The PDK used here is ASAP7 with modified .lib files: the timing, capacitance and power values were changed, while the .lef, .gds and wire RC files are unchanged. All results below are for the modified .lib, and differ from what the original PDK gives.

**src/rtl/alu_operand_sequencer.sv**
```systemverilog
// Sweeps packed ALU operand bytes START_VEC..END_VEC, holds each for SETTLE_CYCLES,
// then offers {operand, result} on a valid/ready port until the consumer accepts it.
module alu_operand_sequencer #(
  parameter int unsigned SETTLE_CYCLES = 2,
  parameter logic [7:0]  START_VEC     = 8'h00,
  parameter logic [7:0]  END_VEC       = 8'hFF
) (
  input  logic        clk,
  input  logic        rst_n,
  input  logic        start,
  input  logic        abort,
  output logic [7:0]  alu_in,
  input  logic [7:0]  alu_out,
  output logic        res_valid,
  input  logic        res_ready,
  output logic [15:0] res_data,
  output logic        busy,
  output logic        done
);

  typedef enum logic [1:0] {
    IDLE   = 2'd0,
    SETTLE = 2'd1,
    VALID  = 2'd2
  } state_t;

  localparam logic [3:0] CNT_RELOAD = 4'(SETTLE_CYCLES - 1);

  state_t      state_q;
  logic [3:0]  cnt_q;
  logic [7:0]  alu_in_q;
  logic        res_valid_q;
  logic [15:0] res_data_q;
  logic        busy_q;
  logic        done_q;

  always_ff @(posedge clk) begin
    if (!rst_n) begin
      state_q     <= IDLE;
      cnt_q       <= 4'd0;
      alu_in_q    <= 8'h00;
      res_valid_q <= 1'b0;
      res_data_q  <= 16'h0000;
      busy_q      <= 1'b0;
      done_q      <= 1'b0;
    end else begin
      done_q <= 1'b0;
      // abort outranks both counter expiry and a same-cycle handshake
      if (abort && (state_q != IDLE)) begin
        state_q     <= IDLE;
        res_valid_q <= 1'b0;
        busy_q      <= 1'b0;
      end else begin
        case (state_q)
          IDLE: begin
            if (start) begin
              alu_in_q <= START_VEC;
              cnt_q    <= CNT_RELOAD;
              busy_q   <= 1'b1;
              state_q  <= SETTLE;
            end
          end
          SETTLE: begin
            if (cnt_q != 4'd0) begin
              cnt_q <= cnt_q - 4'd1;
            end else begin
              res_data_q  <= {alu_in_q, alu_out};
              res_valid_q <= 1'b1;
              state_q     <= VALID;
            end
          end
          VALID: begin
            if (res_ready) begin
              res_valid_q <= 1'b0;
              if (alu_in_q == END_VEC) begin
                done_q  <= 1'b1;
                busy_q  <= 1'b0;
                state_q <= IDLE;
              end else begin
                alu_in_q <= alu_in_q + 8'd1;
                cnt_q    <= CNT_RELOAD;
                state_q  <= SETTLE;
              end
            end
          end
          default: begin
            state_q     <= IDLE;
            res_valid_q <= 1'b0;
            busy_q      <= 1'b0;
          end
        endcase
      end
    end
  end

  assign alu_in    = alu_in_q;
  assign res_valid = res_valid_q;
  assign res_data  = res_data_q;
  assign busy      = busy_q;
  assign done      = done_q;

endmodule

```
**config.mk**
```make
export PLATFORM = asap7
export DESIGN_NAME = alu_operand_sequencer
export DESIGN_NICKNAME = d
export VERILOG_FILES = /design/src/rtl/alu_operand_sequencer.sv
export SDC_FILE = /design/constraint.sdc
export NUM_CORES = 1
export LEC_CHECK = 0
export ABC_AREA = 1
export BUFFER_PORTS_ARGS = -buffer_cell BUFx2_ASAP7_75t_R
export CAP_MARGIN = 20
export CORE_MARGIN = 1
export CORE_UTILIZATION = 51
export CORNER = WC
export DETAILED_ROUTE_END_ITERATION = 7
export HOLD_SLACK_MARGIN = 10.0
export PLACE_DENSITY = 0.85
export REMOVE_ABC_BUFFERS = 1
export SYNTH_ARGS = -nofsm -noshare
export SYNTH_HDL_FRONTEND = slang
export SYNTH_SLANG_ARGS = --single-unit
export WC_NLDM_LIB_FILES = /design/modified/asap7sc7p5t_AO_RVT_SS_nldm_211120.lib /design/modified/asap7sc7p5t_INVBUF_RVT_SS_nldm_220122.lib /design/modified/asap7sc7p5t_OA_RVT_SS_nldm_211120.lib /design/modified/asap7sc7p5t_SIMPLE_RVT_SS_nldm_211120.lib /design/modified/asap7sc7p5t_SEQ_RVT_SS_nldm_220123.lib
```
**constraint.sdc**
```tcl
# times in ps, capacitances in fF
create_clock -name clk -period 210 [get_ports clk]
set_input_delay 42 -clock clk [delete_from_list [all_inputs] [get_ports clk]]
set_output_delay 42 -clock clk [all_outputs]
set_load 1 [all_outputs]
```
**asap7_excerpts/config.mk**
```make
# From asap7/config.mk (excerpt)
# The design's config.mk overrides what is set with ?=.
export DONT_USE_CELLS          = *x1p*_ASAP7* *xp*_ASAP7*
export DONT_USE_CELLS          += SDF* ICG*
export IO_PLACER_H             ?= M4
export IO_PLACER_V             ?= M5
export MIN_ROUTING_LAYER       ?= M2
export MIN_CLK_ROUTING_LAYER   ?= M4
export MAX_ROUTING_LAYER       ?= M7
```
**asap7_excerpts/tech.lef**
```lef
# From asap7/lef/asap7_tech_1x_201209.lef (excerpt)
LAYER M1
  TYPE ROUTING ;
  DIRECTION VERTICAL ;
  PITCH 0.036 ;
  WIDTH 0.018 ;
END M1
LAYER M2
  TYPE ROUTING ;
  DIRECTION HORIZONTAL ;
  WIDTH 0.018 ;
  PITCH 0.045 0.036 ;
END M2
LAYER M3
  TYPE ROUTING ;
  DIRECTION VERTICAL ;
  PITCH 0.036 ;
  WIDTH 0.018 ;
END M3
LAYER M4
  TYPE ROUTING ;
  DIRECTION HORIZONTAL ;
  PITCH 0.048 ;
  WIDTH 0.024 ;
END M4
LAYER M5
  TYPE ROUTING ;
  DIRECTION VERTICAL ;
  PITCH 0.048 ;
  WIDTH 0.024 ;
END M5
LAYER M6
  TYPE ROUTING ;
  DIRECTION HORIZONTAL ;
  PITCH 0.064 ;
  WIDTH 0.032 ;
END M6
LAYER M7
  TYPE ROUTING ;
  DIRECTION VERTICAL ;
  PITCH 0.064 ;
  WIDTH 0.032 ;
  TYPE ROUTING ;
  DIRECTION VERTICAL ;
END M7
# From asap7/lef/asap7sc7p5t_28_R_1x_220121a.lef (excerpt)
SITE asap7sc7p5t
  CLASS CORE ;
  SIZE 0.054 BY 0.270 ;
END asap7sc7p5t
```
**asap7_excerpts/setRC.tcl**
```tcl
# From asap7/setRC.tcl (excerpt)
# Resistance in kohm and capacitance in fF, per um of wire. Final timing uses extracted values instead.
set_layer_rc -layer M2 -resistance 4.62311E-02 -capacitance 1.84542E-01
set_layer_rc -layer M3 -resistance 3.63251E-02 -capacitance 1.53955E-01
set_layer_rc -layer M4 -resistance 2.03083E-02 -capacitance 1.89434E-01
set_layer_rc -layer M5 -resistance 1.93005E-02 -capacitance 1.71593E-01
set_layer_rc -layer M6 -resistance 1.18619E-02 -capacitance 1.76146E-01
set_layer_rc -layer M7 -resistance 1.25311E-02 -capacitance 1.47030E-01
set_wire_rc -signal -resistance 3.23151E-02 -capacitance 1.73323E-01
set_wire_rc -clock -resistance 5.13971E-02 -capacitance 1.44549E-01
```
**asap7_excerpts/modified/cells.lib**
```liberty
/* Modified .lib (not the original ASAP7 values) */
/* Excerpt of the modified library that the flow read. It holds, for a selection of cell families,
   the type with the most instances after synthesis of run 1. It also covers part of the worst setup
   path after synthesis of run 1. Delay tables are given for some arcs of that path, cut to the rows
   and columns near its slews and loads. The other tables are samples, cut to their first index
   points. Units and nominal conditions, the same in each file, are given once. Other cells,
   attributes and tables are omitted. */
/* /design/modified/asap7sc7p5t_AO_RVT_SS_nldm_211120.lib (modified) */
library (asap7sc7p5t_AO_RVT_SS_nldm_211120) {
  delay_model : table_lookup;
  capacitive_load_unit (1,ff);
  leakage_power_unit : "1pW";
  time_unit : "1ps";
  voltage_unit : "1V";
  nom_voltage : 0.63;
  lu_table_template (delay_template_7x7_x1) {
    variable_1 : input_net_transition;
    variable_2 : total_output_net_capacitance;
  }
  power_lut_template (power_template_7x7_x1) {
    variable_1 : input_transition_time;
    variable_2 : total_output_net_capacitance;
  }
  cell (AOI21x1_ASAP7_75t_R) {
    area : 0.11664;
    leakage_power () {
      value : 3961.21;
    }
    pin (Y) {
      direction : output;
      function : "(!A1 * !B) + (!A2 * !B)";
      max_capacitance : 23.04;
      timing () {
        related_pin : "A1";
        timing_sense : negative_unate;
        timing_type : combinational;
        cell_rise (delay_template_7x7_x1) {
          index_1 ("5, 10, 20");
          index_2 ("0.36, 0.72");
          values ( \
            "8.43115, 10.1519", \
            "9.26338, 10.9966", \
            "10.8384, 12.6563" \
          );
        }
      }
      internal_power () {
        related_pin : "B";
        when : "(!A1 * !A2)";
        rise_power (power_template_7x7_x1) {
          index_1 ("5, 10");
          index_2 ("0.36, 0.72, 1.44");
          values ( \
            "0.162528, 0.164518, 0.166454", \
            "0.159727, 0.160783, 0.163522" \
          );
        }
      }
    }
    pin (A1) {
      direction : input;
      capacitance : 0.782382;
    }
    pin (A2) {
      direction : input;
      capacitance : 0.672868;
    }
    pin (B) {
      direction : input;
      capacitance : 0.810426;
    }
  }
}
/* /design/modified/asap7sc7p5t_INVBUF_RVT_SS_nldm_220122.lib (modified) */
library (asap7sc7p5t_INVBUF_RVT_SS_nldm_211120) {
  lu_table_template (delay_template_7x7_x1) {
    variable_1 : input_net_transition;
    variable_2 : total_output_net_capacitance;
  }
  cell (BUFx2_ASAP7_75t_R) {
    area : 0.0729;
    leakage_power () {
      value : 3583.21;
    }
    pin (Y) {
      direction : output;
      function : "A";
      max_capacitance : 92.16;
    }
    pin (A) {
      direction : input;
      capacitance : 0.47611;
    }
  }
  cell (BUFx6f_ASAP7_75t_R) {
    area : 0.1458;
    pin (Y) {
      direction : output;
      function : "A";
      max_capacitance : 184.32;
      timing () {
        related_pin : "A";
        timing_sense : positive_unate;
        timing_type : combinational;
        cell_rise (delay_template_7x7_x1) {
          index_1 ("40, 80");
          index_2 ("5.76, 11.52");
          values ( \
            "19.6623, 23.3124", \
            "24.7806, 28.4826" \
          );
        }
      }
    }
    pin (A) {
      direction : input;
      capacitance : 1.05209;
    }
  }
  cell (INVx1_ASAP7_75t_R) {
    area : 0.04374;
    leakage_power () {
      value : 1188.03;
    }
    pin (Y) {
      direction : output;
      function : "!A";
      max_capacitance : 46.08;
    }
    pin (A) {
      direction : input;
      capacitance : 0.630855;
    }
  }
  cell (INVx2_ASAP7_75t_R) {
    area : 0.05832;
    pin (Y) {
      direction : output;
      function : "!A";
      max_capacitance : 92.16;
      timing () {
        related_pin : "A";
        timing_sense : negative_unate;
        timing_type : combinational;
        cell_fall (delay_template_7x7_x1) {
          index_1 ("20, 40");
          index_2 ("1.44, 2.88, 5.76");
          values ( \
            "8.48823, 11.2533, 15.9535", \
            "11.4485, 15.2978, 21.1118" \
          );
        }
      }
    }
    pin (A) {
      direction : input;
      capacitance : 1.2092;
    }
  }
}
/* /design/modified/asap7sc7p5t_OA_RVT_SS_nldm_211120.lib (modified) */
library (asap7sc7p5t_OA_RVT_SS_nldm_211120) {
  lu_table_template (delay_template_7x7_x1) {
    variable_1 : input_net_transition;
    variable_2 : total_output_net_capacitance;
  }
  cell (OA21x2_ASAP7_75t_R) {
    area : 0.10206;
    leakage_power () {
      value : 3743.52;
    }
    pin (Y) {
      direction : output;
      function : "(A1 * B) + (A2 * B)";
      max_capacitance : 92.16;
      timing () {
        related_pin : "A1";
        timing_sense : positive_unate;
        timing_type : combinational;
        cell_rise (delay_template_7x7_x1) {
          index_1 ("5, 10");
          index_2 ("1.44, 2.88, 5.76");
          values ( \
            "28.9894, 34.5595, 44.2815", \
            "30.4593, 36.0371, 45.7622" \
          );
        }
      }
    }
    pin (A1) {
      direction : input;
      capacitance : 0.410404;
    }
    pin (A2) {
      direction : input;
      capacitance : 0.434339;
    }
    pin (B) {
      direction : input;
      capacitance : 0.425286;
    }
  }
}
/* /design/modified/asap7sc7p5t_SIMPLE_RVT_SS_nldm_211120.lib (modified) */
library (asap7sc7p5t_SIMPLE_RVT_SS_nldm_211120) {
  lu_table_template (delay_template_7x7_x1) {
    variable_1 : input_net_transition;
    variable_2 : total_output_net_capacitance;
  }
  power_lut_template (power_template_7x7_x1) {
    variable_1 : input_transition_time;
    variable_2 : total_output_net_capacitance;
  }
  cell (AND2x2_ASAP7_75t_R) {
    area : 0.08748;
    leakage_power () {
      value : 2371.38;
    }
    pin (Y) {
      direction : output;
      function : "(A * B)";
      max_capacitance : 92.16;
      timing () {
        related_pin : "A";
        timing_sense : positive_unate;
        timing_type : combinational;
        cell_rise (delay_template_7x7_x1) {
          index_1 ("5, 10");
          index_2 ("1.44, 2.88");
          values ( \
            "21.8153, 26.1895", \
            "22.9147, 27.2867" \
          );
        }
      }
    }
    pin (A) {
      direction : input;
      capacitance : 0.50567;
    }
    pin (B) {
      direction : input;
      capacitance : 0.554138;
    }
  }
  cell (NAND2x1_ASAP7_75t_R) {
    area : 0.08748;
    leakage_power () {
      value : 1121.89;
    }
    pin (Y) {
      direction : output;
      function : "(!A) + (!B)";
      max_capacitance : 46.08;
      internal_power () {
        related_pin : "B";
        rise_power (power_template_7x7_x1) {
          index_1 ("5, 10, 20");
          index_2 ("0.72, 1.44");
          values ( \
            "0.137802, 0.142113", \
            "0.132143, 0.13754", \
            "0.127748, 0.130659" \
          );
        }
      }
    }
    pin (A) {
      direction : input;
      capacitance : 0.749168;
    }
    pin (B) {
      direction : input;
      capacitance : 0.7488;
    }
  }
  cell (NAND2x2_ASAP7_75t_R) {
    area : 0.1458;
    pin (Y) {
      direction : output;
      function : "(!A) + (!B)";
      max_capacitance : 92.16;
      timing () {
        related_pin : "A";
        timing_sense : negative_unate;
        timing_type : combinational;
        cell_rise (delay_template_7x7_x1) {
          index_1 ("40, 80");
          index_2 ("1.44, 2.88, 5.76, 11.52");
          values ( \
            "19.3757, 23.3492, 30.2661, 43.6674", \
            "26.0322, 31.5031, 40.4137, 54.349" \
          );
        }
      }
    }
    pin (A) {
      direction : input;
      capacitance : 1.45089;
    }
    pin (B) {
      direction : input;
      capacitance : 1.54787;
    }
  }
  cell (NOR2x1_ASAP7_75t_R) {
    area : 0.08748;
    leakage_power () {
      value : 2150.52;
    }
    pin (Y) {
      direction : output;
      function : "(!A * !B)";
      max_capacitance : 46.08;
      timing () {
        related_pin : "B";
        timing_sense : negative_unate;
        timing_type : combinational;
        cell_fall (delay_template_7x7_x1) {
          index_1 ("10, 20, 40, 80");
          index_2 ("2.88, 5.76");
          values ( \
            "18.8792, 30.5041", \
            "21.9189, 33.6238", \
            "28.1617, 39.8781", \
            "38.4911, 52.6224" \
          );
        }
      }
    }
    pin (A) {
      direction : input;
      capacitance : 1.04363;
    }
    pin (B) {
      direction : input;
      capacitance : 1.06078;
    }
  }
  cell (OR3x1_ASAP7_75t_R) {
    area : 0.08748;
    leakage_power () {
      value : 1213.76;
    }
    pin (Y) {
      direction : output;
      function : "(A) + (B) + (C)";
      max_capacitance : 46.08;
      timing () {
        related_pin : "A";
        timing_sense : positive_unate;
        timing_type : combinational;
        cell_rise (delay_template_7x7_x1) {
          index_1 ("5, 10");
          index_2 ("0.72, 1.44");
          values ( \
            "11.1655, 13.9941", \
            "12.1777, 15.0202" \
          );
        }
      }
    }
    pin (A) {
      direction : input;
      capacitance : 0.527212;
    }
    pin (B) {
      direction : input;
      capacitance : 0.490467;
    }
    pin (C) {
      direction : input;
      capacitance : 0.490967;
    }
  }
  cell (XOR2x2_ASAP7_75t_R) {
    area : 0.16038;
    leakage_power () {
      value : 3949.84;
    }
    pin (Y) {
      direction : output;
      function : "(A * !B) + (!A * B)";
      max_capacitance : 92.16;
      timing () {
        related_pin : "A";
        timing_sense : positive_unate;
        timing_type : combinational;
        when : "!B";
        cell_rise (delay_template_7x7_x1) {
          index_1 ("5, 10");
          index_2 ("1.44, 2.88, 5.76");
          values ( \
            "16.8462, 19.96, 25.325", \
            "17.5891, 20.6962, 26.0574" \
          );
        }
      }
    }
    pin (A) {
      direction : input;
      capacitance : 0.720167;
    }
    pin (B) {
      direction : input;
      capacitance : 0.765983;
    }
  }
}
/* /design/modified/asap7sc7p5t_SEQ_RVT_SS_nldm_220123.lib (modified) */
library (asap7sc7p5t_SEQ_RVT_SS_nldm_220123) {
  lu_table_template (delay_template_7x7) {
    variable_1 : input_net_transition;
    variable_2 : total_output_net_capacitance;
  }
  power_lut_template (passive_power_template_7x1) {
    variable_1 : input_transition_time;
  }
  cell (DFFHQNx1_ASAP7_75t_R) {
    area : 0.2916;
    leakage_power () {
      value : 3966.78;
    }
    pin (QN) {
      direction : output;
      function : "IQN";
      max_capacitance : 46.08;
      timing () {
        related_pin : "CLK";
        timing_sense : non_unate;
        timing_type : rising_edge;
        cell_fall (delay_template_7x7) {
          index_1 ("5, 10");
          index_2 ("2.88, 5.76");
          values ( \
            "50.5845, 61.2466", \
            "51.6046, 62.2698" \
          );
        }
      }
    }
    pin (CLK) {
      direction : input;
      capacitance : 0.460037;
      internal_power () {
        when : "(!D * !QN)";
        fall_power (passive_power_template_7x1) {
          index_1 ("5, 10");
          values ( \
            "0.38812, 0.386311" \
          );
        }
      }
    }
    pin (D) {
      direction : input;
      capacitance : 0.540468;
    }
    ff (IQN,IQNN) {
      clocked_on : "CLK";
      next_state : "!D";
    }
  }
}
```
Results with the modified .lib:
**Use of the excerpt's cells after synthesis of run 1**

Instances and area:

| cell type | count | area (sq um) |
|---|---|---|
| NAND2x1 | 45 | 3.937 |
| AOI21x1 | 44 | 5.132 |
| INVx1 | 44 | 1.925 |
| DFFHQNx1 | 33 | 9.623 |
| OR3x1 | 17 | 1.487 |
| INVx2 | 8 | 0.467 |
| NOR2x1 | 7 | 0.612 |
| NAND2x2 | 5 | 0.729 |
| AND2x2 | 4 | 0.350 |
| BUFx2 | 4 | 0.292 |
| XOR2x2 | 2 | 0.321 |
| OA21x2 | 2 | 0.204 |
| BUFx6f | 1 | 0.146 |
| types not in the excerpt (13) | 26 | 3.805 |
| all cells | 242 | 29.029 |

**Slew, load and delay along the worst setup path after synthesis of run 1**

Ideal clock, no wire load.

- Path kind: register to register
- Launch clock arrival: 0.0 ps

Arcs:

| cell type | pins | edges | input transition (ps) | load (fF) | cell delay (ps) | arrival at the output (ps) |
|---|---|---|---|---|---|---|
| DFFHQNx1 | CLK->QN | rise->fall | 0.0 | 4.35 | 55.0 | 55.0 |
| INVx2 | A->Y | fall->rise | 38.4 | 4.20 | 20.2 | 75.2 |
| NOR2x1 | B->Y | rise->fall | 25.4 | 4.10 | 28.6 | 103.8 |
| NAND2x2 | A->Y | fall->rise | 40.2 | 3.84 | 25.7 | 129.5 |
| INVx2 | A->Y | rise->fall | 30.6 | 1.55 | 10.3 | 139.8 |
| NAND2x2 | B->Y | fall->rise | 10.2 | 6.75 | 22.9 | 162.7 |
| BUFx6f | A->Y | rise->rise | 42.1 | 7.49 | 21.0 | 183.7 |
| NAND2x1 | B->Y | rise->fall | 13.3 | 0.78 | 8.6 | 192.3 |
| AOI21x1 | A1->Y | fall->rise | 9.5 | 0.54 | 10.0 | 202.4 |

- Arrival: 202.4 ps
- Data required time: 193.8 ps
- Slack: -8.6 ps

Results with the modified .lib:
==> impl_metrics.tcl, run 1 <==
set metrics [dict create \
    synthCells 242 \
    power.total_w 0.000391 \
    crit_start "cnt_q[1]$_SDFFE_PN0P_" \
    grt.busiest_layer "M2" \
    rsz0062_at_grt "no" \
    max_cap_violations 0 \
    fin_nets 322 \
    grt_overflow_total 0 \
    p_int_w 0.000228 \
    port_buffers 39 \
    final_area_um2 36.1 \
    finalSetupTns_ps 0 \
    clockPowerShare_pct 18.9 \
    required_ps 238 \
    timing.final.crit_share_pct 95.9 \
    grt_use_m3_pct 15.4 \
    worstSetupPathType "flop to flop" \
    crit_path_start_kind "flop" \
    fp.dieW_um 9.54 \
    routed_wl_um 515 \
    avgViaCountPerCell 5.79 \
    r2r_slack_ps 9 \
    cts_root_buffer "BUFx2" \
    setup_violations 0 \
    tightestPinTransition_ps 82.5 \
    drt_iter0_drc 13 \
    p_per_area_nw_per_um2 10800 \
    syn_to_final_growth_pct 24.3 \
    cts_tree "built" \
    seq_area_frac_synth_pct 33.1 \
    grt_start_max_net_pins 26 \
    gp_congestion 0.508 \
    std_cell_rows 27 \
    synth_cell_types 26 \
    drv_slew 0 \
    max_freq_mhz 4960 \
    fin_skew_ps 3.59 \
    hold_path.class "input pin to flop" \
    cp_max_fo 11 \
    p_sw_share_pct 41.5 \
    dr.pass1.iters 3 \
    h-tree-depth 2 \
    start_util_pct 53.1 \
    die-area_um2 91.1 \
    cts_sinks 33 \
    cts_hold_buf 0 \
    coreArea_um2 54.7 \
    finalCriticalPeriod_ps 201 \
    numCtsBuffers 5 \
    outcome "completed" \
    ir_worst_vdd_mv 3.23 \
    synth_area_um2 29.0 \
    p_leak_nw 778 \
    use_m4_pct 2.94 \
    drc 0 \
    io_pins 40 \
    cp-endpoint "res_data[5]$_SDFFE_PN0P_" \
    vias 2106 \
    diodes 0 \
    antenna_left 0 \
    power_frac_seq_pct 38.6 \
    cts.clk_slew.worst_paths_ps 29 \
    layout_common_cells "44 x INVx1, 44 x NAND2x1, 44 x AOI21x1, 44 x BUFx2, 33 x DFFHQNx1" \
    clock_path_buffers 2 \
    placed_cell_area_um2 35.4 \
    comb_power_share_pct 42.6 \
    dp_slack_ps 7.52 \
    m2_usage_pct 16.3 \
    reg2reg_from "cnt_q[1]$_SDFFE_PN0P_" \
    grt_pass1_vias 2134 \
    clkLatencyLatePin_ps 40 \
    die_y_um 9.54 \
    crit_arrival_ps 229 \
    endpoint_kind "flop" \
    hold_violations 0 \
    detailedPlacementHpwl_um 415 \
    num-fill-cells 320 \
    switching_power_w 0.000162 \
    r2r-end "res_data[5]$_SDFFE_PN0P_" \
    synth-seq-cells 33 \
    ff2ff_path_depth 8 \
    drive_gt1_share_pct 35.2 \
    wire_per_inst_um 1.41 \
    relSlewSlack_pct 74.2 \
    syn_area_per_cell_um2 0.120 \
    grt.total_usage_pct 7.55 \
    setup_ws_ps 8.55 \
    grt_pass1_wl_um 881 \
    ys_warn_count 1 \
    whs_ps 19.0 \
]
[cells by family (layout without fill, tap and decap cells)]
group	after synthesis	in the layout	synth area share, %
compound gates	55	55	23.3
buf+inv	61	129	11.1
flops	33	33	33.1
simple gates	91	91	31.3
xor+xnor	2	2	1.10
[routing by layer]
layer / part of all wire, % / routed length (um) / up-vias
M2: 39 / 202 / 1104
M1: - / - / 885
M7: 0 / 0 / -
M4: 12 / 61 / 21
M6: 0 / 0 / 0
M5: 2.3 / 12 / 0
M3: 46 / 238 / 96
[registers in the layout (all words and copies together) (netlist names)]
register / flops
alu_in: 8
busy: 1
cnt_q: 4
done: 1
res_data: 16
res_valid: 1
state_q: 2
[power groups by stage]
stage | logic (W) | clock network (W) | registers [W]
floorplan | 0.000106 | 0 | 0.000161
global placement | 0.000161 | 0 | 0.000155
detailed placement | 0.000163 | 0 | 0.000155
CTS | 0.000164 | 0.0000743 | 0.000151
global route | 0.000176 | 0.0000788 | 0.000151
finish | 0.000166 | 0.0000737 | 0.000151
[layout make-up]
cell class / count / area [um2] / share of cell area, %
flip-flops and latches: 33 / 9.62 / 26.7
multi-input cells: 148 / 16.3 / 45.2
well taps: 54 / 1.57 / 4.36
inverters: 53 / 2.46 / 6.83
clock buffers: 5 / 0.365 / 1.01
repair buffers: 68 / 5.55 / 15.4
clock inverters: 3 / 0.204 / 0.566
[cell usage after synthesis]
library cell | number | area share, %
NAND2x1 | 45 | 14
AOI21x1 | 44 | 18
INVx1 | 44 | 6.6
DFFHQNx1 | 33 | 33
OR3x1 | 17 | 5.1
INVx2 | 8 | 1.6
NOR2x1 | 7 | 2.1
NAND2x2 | 5 | 2.5
AND2x2 | 4 | 1.2
BUFx2 | 4 | 1.0
NAND3x1 | 4 | 2.2
AO21x1 | 3 | 0.90
AO31x2 | 3 | 2.4
AOI211x1 | 2 | 1.2
BUFx4f | 2 | 0.80
NAND3x2 | 2 | 2.0
NOR2x2 | 2 | 1.0
OA21x2 | 2 | 0.70
OR2x2 | 2 | 0.60
OR4x1 | 2 | 0.70
XOR2x2 | 2 | 1.1
AND3x1 | 1 | 0.30
BUFx3 | 1 | 0.30
BUFx6f | 1 | 0.50
INVx3 | 1 | 0.25
OAI21x1 | 1 | 0.40
[metrics by stage]
step                      util, %  instances
after floorplan                 -        234
after global placement       64.7        356
after detailed placement     64.7        356
after CTS                    65.7        364
after global routing         65.9        364
final                        65.9        364
[critical path: stages (launching register included)]
cell	delay, ps
DFFHQNx1	55
NAND3x2	27
NOR2x2	21
NAND2x2	14
INVx2	8
NAND2x2	12
BUFx3	24
NAND2x1	12
AOI21x1	12
[worst min path at each step]
stage                           start  depth (start not counted)  slack (ps)                endpoint
6_report                    res_ready                          2          19         done$_SDFF_PP0_
5_1_grt                     res_ready                          2          17         done$_SDFF_PP0_
4_1_cts                     res_ready                          2          18         done$_SDFF_PP0_
3_5_place_dp   alu_in[7]$_SDFFE_PN0P_                          2          53  alu_in[7]$_SDFFE_PN0P_
3_3_place_gp   alu_in[7]$_SDFFE_PN0P_                          2          52  alu_in[7]$_SDFFE_PN0P_
2_1_floorplan  alu_in[7]$_SDFFE_PN0P_                          1          46  alu_in[7]$_SDFFE_PN0P_
[what timing repair did]
action	in CTS	in global routing
gates resized for setup	0	2
setup buffers	0	0
hold endpoints to repair	0	0
setup endpoints to repair	0	7
Note: power is estimated with default switching activity, not from simulation.
==> run 2, diff against run 1 <==
--- a/config.mk
+++ b/config.mk
@@ -13,7 +13,7 @@
 export CORNER = WC
 export DETAILED_ROUTE_END_ITERATION = 7
 export HOLD_SLACK_MARGIN = 10.0
-export PLACE_DENSITY = 0.85
+export PLACE_DENSITY = 0.88
 export REMOVE_ABC_BUFFERS = 1
 export SYNTH_ARGS = -nofsm -noshare
 export SYNTH_HDL_FRONTEND = slang
Results with the modified .lib:
==> run 2 against run 1 <==
Clock skew shrank 0.061 ps. Fmax shrank 2.2%. Sequential cell count is the same. First-iteration DRC count grew 38%. Critical path depth grew 1. Worst hold slack gained 1.1 ps. Die area is the same. Largest cell class unchanged. Register-to-register slack lost 5 ps. Global-route usage shrank 0.093 points. Via count grew 1.9%. Sequential power is essentially flat. Largest power group unchanged. Count of clock-buffer cells in the layout is the same. Critical path type unchanged.
==> impl_metrics.tcl, run 2 (same netlist as run 1, synthesis figures left out) <==
set metrics [dict create \
    die-area_um2 91.1 \
    drc 0 \
    p_sw_share_pct 40.9 \
    p_leak_nw 797 \
    required_ps 241 \
    timing.final.crit_share_pct 98.1 \
    cts.clk_slew.worst_paths_ps 28 \
    r2r-end "cnt_q[0]$_SDFFE_PN0P_" \
    grt_pass1_wl_um 864 \
    hold_violations 0 \
    num-fill-cells 300 \
    wl_m4_um 65 \
    reg2reg_from "state_q[0]$_SDFFE_PP0P_" \
    max_freq_mhz 4850 \
    coreArea_um2 54.7 \
    endpoint_kind "flop" \
    vias 2147 \
    setup_violations 0 \
    port_buffers 39 \
    cp-endpoint "cnt_q[0]$_SDFFE_PN0P_" \
    comb_power_share_pct 44.1 \
    switching_power_w 0.000165 \
    grt_start_max_net_pins 27 \
    cts_tree "built" \
    routedLengthm2_um 199 \
    drv_slew 0 \
    die_y_um 9.54 \
    finalSetupTns_ps 0 \
    crit_path_start_kind "flop" \
    diodes 0 \
    crit_cells 9 \
    io_pins 40 \
    numCtsBuffers 5 \
    crit_arrival_ps 237 \
    drt_iter0_drc 18 \
    clockPowerShare_pct 18.1 \
    crit_start "state_q[0]$_SDFFE_PP0P_" \
    cp_max_fo 7 \
    antenna_left 0 \
    ir_worst_vdd_mv 3.33 \
    outcome "completed" \
    drive_gt1_share_pct 36.4 \
    syn_to_final_growth_pct 26.2 \
    cp_top_family "buffers and inverters" \
    clock_path_buffers 2 \
    worstSetupPathType "flop to flop" \
    cts_sinks 33 \
    dr.pass1.iters 4 \
    routed_wl_um 543 \
    crit_path_max_incr_delay_ps 61 \
    dr_wl_m3_um 265 \
    avgViaCountPerCell 5.80 \
    postLayoutCoreUtil_pct 67.0 \
    worst-path-buf-inv 5 \
    clkLatencyLatePin_ps 40 \
    r2r_slack_ps 4 \
    std_cell_rows 27 \
    wire_per_inst_um 1.47 \
    fp.dieW_um 9.54 \
    layout_common_cells "44 x INVx1, 44 x NAND2x1, 44 x AOI21x1, 44 x BUFx2, 33 x DFFHQNx1" \
    p_per_area_nw_per_um2 11000 \
    tightestPinTransition_ps 51.7 \
    grt_overflow_total 0 \
    crit_slowest_cell "DFFHQNx1" \
    crit_top_cell "BUFx3" \
    grt.total_usage_pct 7.45 \
    cts_root_buffer "BUFx2" \
    ff2ff_path_depth 9 \
    start_util_pct 53.1 \
    grt_pass1_vias 2090 \
    p_int_w 0.000237 \
    hold_path.class "input pin to flop" \
    power_frac_seq_pct 37.8 \
    fin_nets 328 \
    relSlewSlack_pct 83.8 \
    gp_congestion 0.512 \
    h-tree-depth 2 \
    max_cap_violations 0 \
    fin_skew_ps 3.53 \
    crit_chain "BUFx3 > INVx2 > NOR2x1 > BUFx3 > NAND3x2 > BUFx4f > NAND2x1 > BUFx3 > AOI21x1" \
    finalCriticalPeriod_ps 206 \
    whs_ps 20.1 \
    detailedPlacementHpwl_um 415 \
    largest_reg_flops 16 \
]
run 2: changes by cell type in the layout (fill, tap and decap cells not counted), sizes merged:
| cell | before | now |
|---|---|---|
| BUF | 73 | 79 |
run 2: through the flow:
| step | instances | power, W | setup WS (ps) | cell area (um2) |
|---|---|---|---|---|
| after floorplan | 234 | 0.000267 | -43.4 | 28.3 |
| after global placement | 356 | 0.000311 | 5.50 | 35.3 |
| after detailed placement | 356 | 0.000313 | -1.13 | 35.3 |
| after CTS | 366 | 0.000386 | 1.53 | 36.0 |
| after global routing | 370 | 0.000416 | -3.12 | 36.6 |
| final | 370 | 0.000402 | 3.98 | 36.6 |
run 2: cell type report:
cell class              instances  area (um2)  area share, %
multi-input cells             148        16.3           44.5
clock buffers                   5       0.365          0.995
repair buffers                 74        6.11           16.7
inverters                      53        2.46           6.73
well taps                      54        1.57           4.30
clock inverters                 3       0.204          0.557
flip-flops and latches         33        9.62           26.3
run 2: power by group through the flow:
| stage | registers (W) | logic (W) | clock network (W) |
|---|---|---|---|
| 4_1_cts | 0.000152 | 0.000160 | 0.0000735 |
| 2_1_floorplan | 0.000161 | 0.000106 | 0 |
| 3_3_place_gp | 0.000157 | 0.000154 | 0 |
| 5_1_grt | 0.000153 | 0.000185 | 0.0000784 |
| 3_5_place_dp | 0.000157 | 0.000156 | 0 |
| 6_report | 0.000152 | 0.000177 | 0.0000726 |
run 2: layer usage:
| layer | vias up | share of wire [%] | GRT usage (%) |
|---|---|---|---|
| M3 | 112 | 49 | 15.0 |
| M7 | - | 0 | 0 |
| M6 | 0 | 0 | 0 |
| M4 | 18 | 12 | 3.31 |
| M1 | 896 | - | - |
| M2 | 1121 | 37 | 16.1 |
| M5 | 0 | 2.4 | 1.73 |
run 2: repair_timing:
| item | CTS | global route |
|---|---|---|
| pin swaps | 0 | 2 |
| resized for setup | 0 | 4 |
| setup endpoints to repair | 5 | 26 |
| setup buffers | 2 | 4 |
| hold buffers | 0 | 0 |
run 2: worst register-to-register path, delay by kind of cell, from the launching register on:
| kind | cells | stage delay, ps |
|---|---|---|
| compound gates | 1 | 10 |
| buf+inv | 5 | 80 |
| flops | 1 | 61 |
| simple gates | 3 | 47 |
run 2: worst min path at each step:
stage	startpoint	to	depth (start not counted)	slack (ps)
floorplan	alu_in[7]$_SDFFE_PN0P_	alu_in[7]$_SDFFE_PN0P_	1	46
global placement	alu_in[7]$_SDFFE_PN0P_	alu_in[7]$_SDFFE_PN0P_	2	53
detailed placement	alu_in[7]$_SDFFE_PN0P_	alu_in[7]$_SDFFE_PN0P_	2	54
CTS	res_ready	done$_SDFF_PP0_	2	20
global route	res_ready	done$_SDFF_PP0_	2	17
finish	res_ready	done$_SDFF_PP0_	2	20
==> run 3, diff against run 2 <==
--- a/config.mk
+++ b/config.mk
@@ -8,6 +8,7 @@
 export ABC_AREA = 1
 export BUFFER_PORTS_ARGS = -buffer_cell BUFx2_ASAP7_75t_R
 export CAP_MARGIN = 20
+export CORE_ASPECT_RATIO = 1.1
 export CORE_MARGIN = 1
 export CORE_UTILIZATION = 51
 export CORNER = WC
Results with the modified .lib:
==> run 3 against run 2 <==
First-iteration DRC count down 56%. Via count down 1.9%. Sequential cell count unchanged. Clock power up 3.3%. Count of clock-buffer cells in the layout up 2. Sequential share of layout area up 0.33 points. Non-clock buffer count down 7. Highest routed layer unchanged. Wire length down 5.7%. Fmax up 1.3%. Register-to-register slack better by 3 ps. Total power down 2.4%. Design area down 1.2%.
==> impl_metrics.tcl, run 3 (same netlist as run 1, synthesis figures left out) <==
set metrics [dict create \
    clockPowerShare_pct 19.1 \
    hold_path.class "input pin to flop" \
    hold_violations 0 \
    routed_wl_um 512 \
    fin_nets 321 \
    avgViaCountPerCell 5.74 \
    crit_path_start_kind "flop" \
    num-fill-cells 304 \
    dr.pass1.iters 2 \
    endpoint_kind "flop" \
    fin_skew_ps 4.41 \
    drt_iter0_drc 8 \
    dpl.cell_count 356 \
    wire_per_inst_um 1.40 \
    grt_use_m3_pct 15.0 \
    fp.dieW_um 9.19 \
    switching_power_w 0.000157 \
    gp_congestion 0.504 \
    grt_start_max_net_pins 26 \
    use_m4_pct 2.39 \
    diodes 0 \
    numCtsBuffers 5 \
    dr_wl_m3_um 258 \
    timing.final.crit_share_pct 96.9 \
    cts_root_buffer "BUFx2" \
    die-area_um2 91.1 \
    clock_path_buffers 2 \
    grt_overflow_total 0 \
    grt.total_usage_pct 7.31 \
    setup_violations 0 \
    cts_tree "built" \
    io_pins 40 \
    wl_m4_um 44 \
    final_common_cell "BUFx2" \
    drc 0 \
    m2_usage_pct 15.3 \
    largest_reg_flops 16 \
    die_y_um 9.91 \
    worstSetupPathType "flop to flop" \
    cts_sinks 33 \
    p_int_w 0.000234 \
    drv_slew 0 \
    whs_ps 20.6 \
    power_frac_seq_pct 38.4 \
    finalCriticalPeriod_ps 203 \
    layout_common_cells "45 x BUFx2, 44 x INVx1, 44 x NAND2x1, 44 x AOI21x1, 33 x DFFHQNx1" \
    p_per_area_nw_per_um2 10800 \
    drive_gt1_share_pct 35.0 \
    start_util_pct 52.0 \
    rsz0062_at_grt "no" \
    ir_worst_vdd_mv 3.39 \
    p_sw_share_pct 40.1 \
    crit_chain "BUFx6f > BUFx3 > NAND3x1 > NAND2x2 > INVx1 > NAND2x2 > AOI21x1 > BUFx3 > NAND2x1 > AOI21x1" \
    final_cells 367 \
    grt_pass1_wl_um 857 \
    dp_slack_ps 1.09 \
    h-tree-depth 2 \
    grt.busiest_layer "M2" \
    relSlewSlack_pct 77.7 \
    vias 2107 \
    placed_cell_area_um2 35.1 \
    crit_arrival_ps 230 \
    syn_to_final_growth_pct 24.7 \
    port_buffers 39 \
    required_ps 237 \
    final_area_um2 36.2 \
    coreArea_um2 55.8 \
    outcome "completed" \
    max_cap_violations 0 \
    clkLatencyLatePin_ps 40 \
    crit_slowest_cell "DFFHQNx1" \
    max_freq_mhz 4920 \
    setup_ws_ps 6.61 \
    p_leak_nw 767 \
    grt_pass1_vias 2015 \
    comb_power_share_pct 42.5 \
    cp_max_fo 6 \
    antenna_left 0 \
    crit_path_max_incr_delay_ps 45 \
    detailedPlacementHpwl_um 407 \
    std_cell_rows 29 \
    cts.clk_slew.worst_paths_ps 27 \
    routedLengthm2_um 192 \
    tightestPinTransition_ps 71.4 \
]
run 3: metal layers:
| layer | vias up | part of all wire, % |
|---|---|---|
| M1 | 881 | - |
| M2 | 1107 | 38 |
| M3 | 95 | 50 |
| M4 | 24 | 8.6 |
| M5 | 0 | 3.3 |
| M6 | 0 | 0 |
| M7 | - | 0 |
run 3: timing repair:
item | CTS | global route
endpoints found under the setup margin | 2 | 5
gates resized for setup | 1 | 1
setup buffers | 0 | 3
hold buffers | 0 | 0
run 3: worst max-delay path: cells and delay by family, from the launching register on:
| family | cells | cell delay, ps |
|---|---|---|
| buf+inv | 4 | 65 |
| simple gates | 4 | 54 |
| flops | 1 | 45 |
| compound gates | 2 | 24 |
run 3: worst paths after layout:
check	start	cells past startpoint	slack, ps	to
max	state_q[0]$_SDFFE_PP0P_	10	7	alu_in[1]$_SDFFE_PN0P_
min	res_ready	2	21	done$_SDFF_PP0_
max reg2reg	state_q[0]$_SDFFE_PP0P_	10	7	alu_in[1]$_SDFFE_PN0P_
min reg2reg	alu_in[7]$_SDFFE_PN0P_	2	52	alu_in[7]$_SDFFE_PN0P_
run 3: power groups by stage:
stage / clock network, W / logic, W / registers [W]
floorplan: 0 / 0.000106 / 0.000161
global placement: 0 / 0.000156 / 0.000156
detailed placement: 0 / 0.000158 / 0.000157
CTS: 0.0000765 / 0.000160 / 0.000152
global route: 0.0000798 / 0.000177 / 0.000151
finish: 0.0000750 / 0.000167 / 0.000151
run 3: final cells by class:
class | instances | area (um2) | area share, %
sequential | 33 | 9.62 | 26.6
tap | 58 | 1.69 | 4.67
multi-input combinational | 148 | 16.4 | 45.2
inverter | 53 | 2.46 | 6.81
timing repair buffer | 67 | 5.41 | 14.9
clock inverter | 1 | 0.0729 | 0.201
clock buffer | 7 | 0.554 | 1.53
run 3: per-stage QoR:
stage / TNS [ps] / utilization, % / power (W)
after floorplan: -656 / - / 0.000267
after global placement: 0 / 62.8 / 0.000312
after detailed placement: 0 / 62.8 / 0.000315
after CTS: 0 / 64.0 / 0.000389
after global routing: 0 / 64.8 / 0.000408
final: 0 / 64.8 / 0.000392
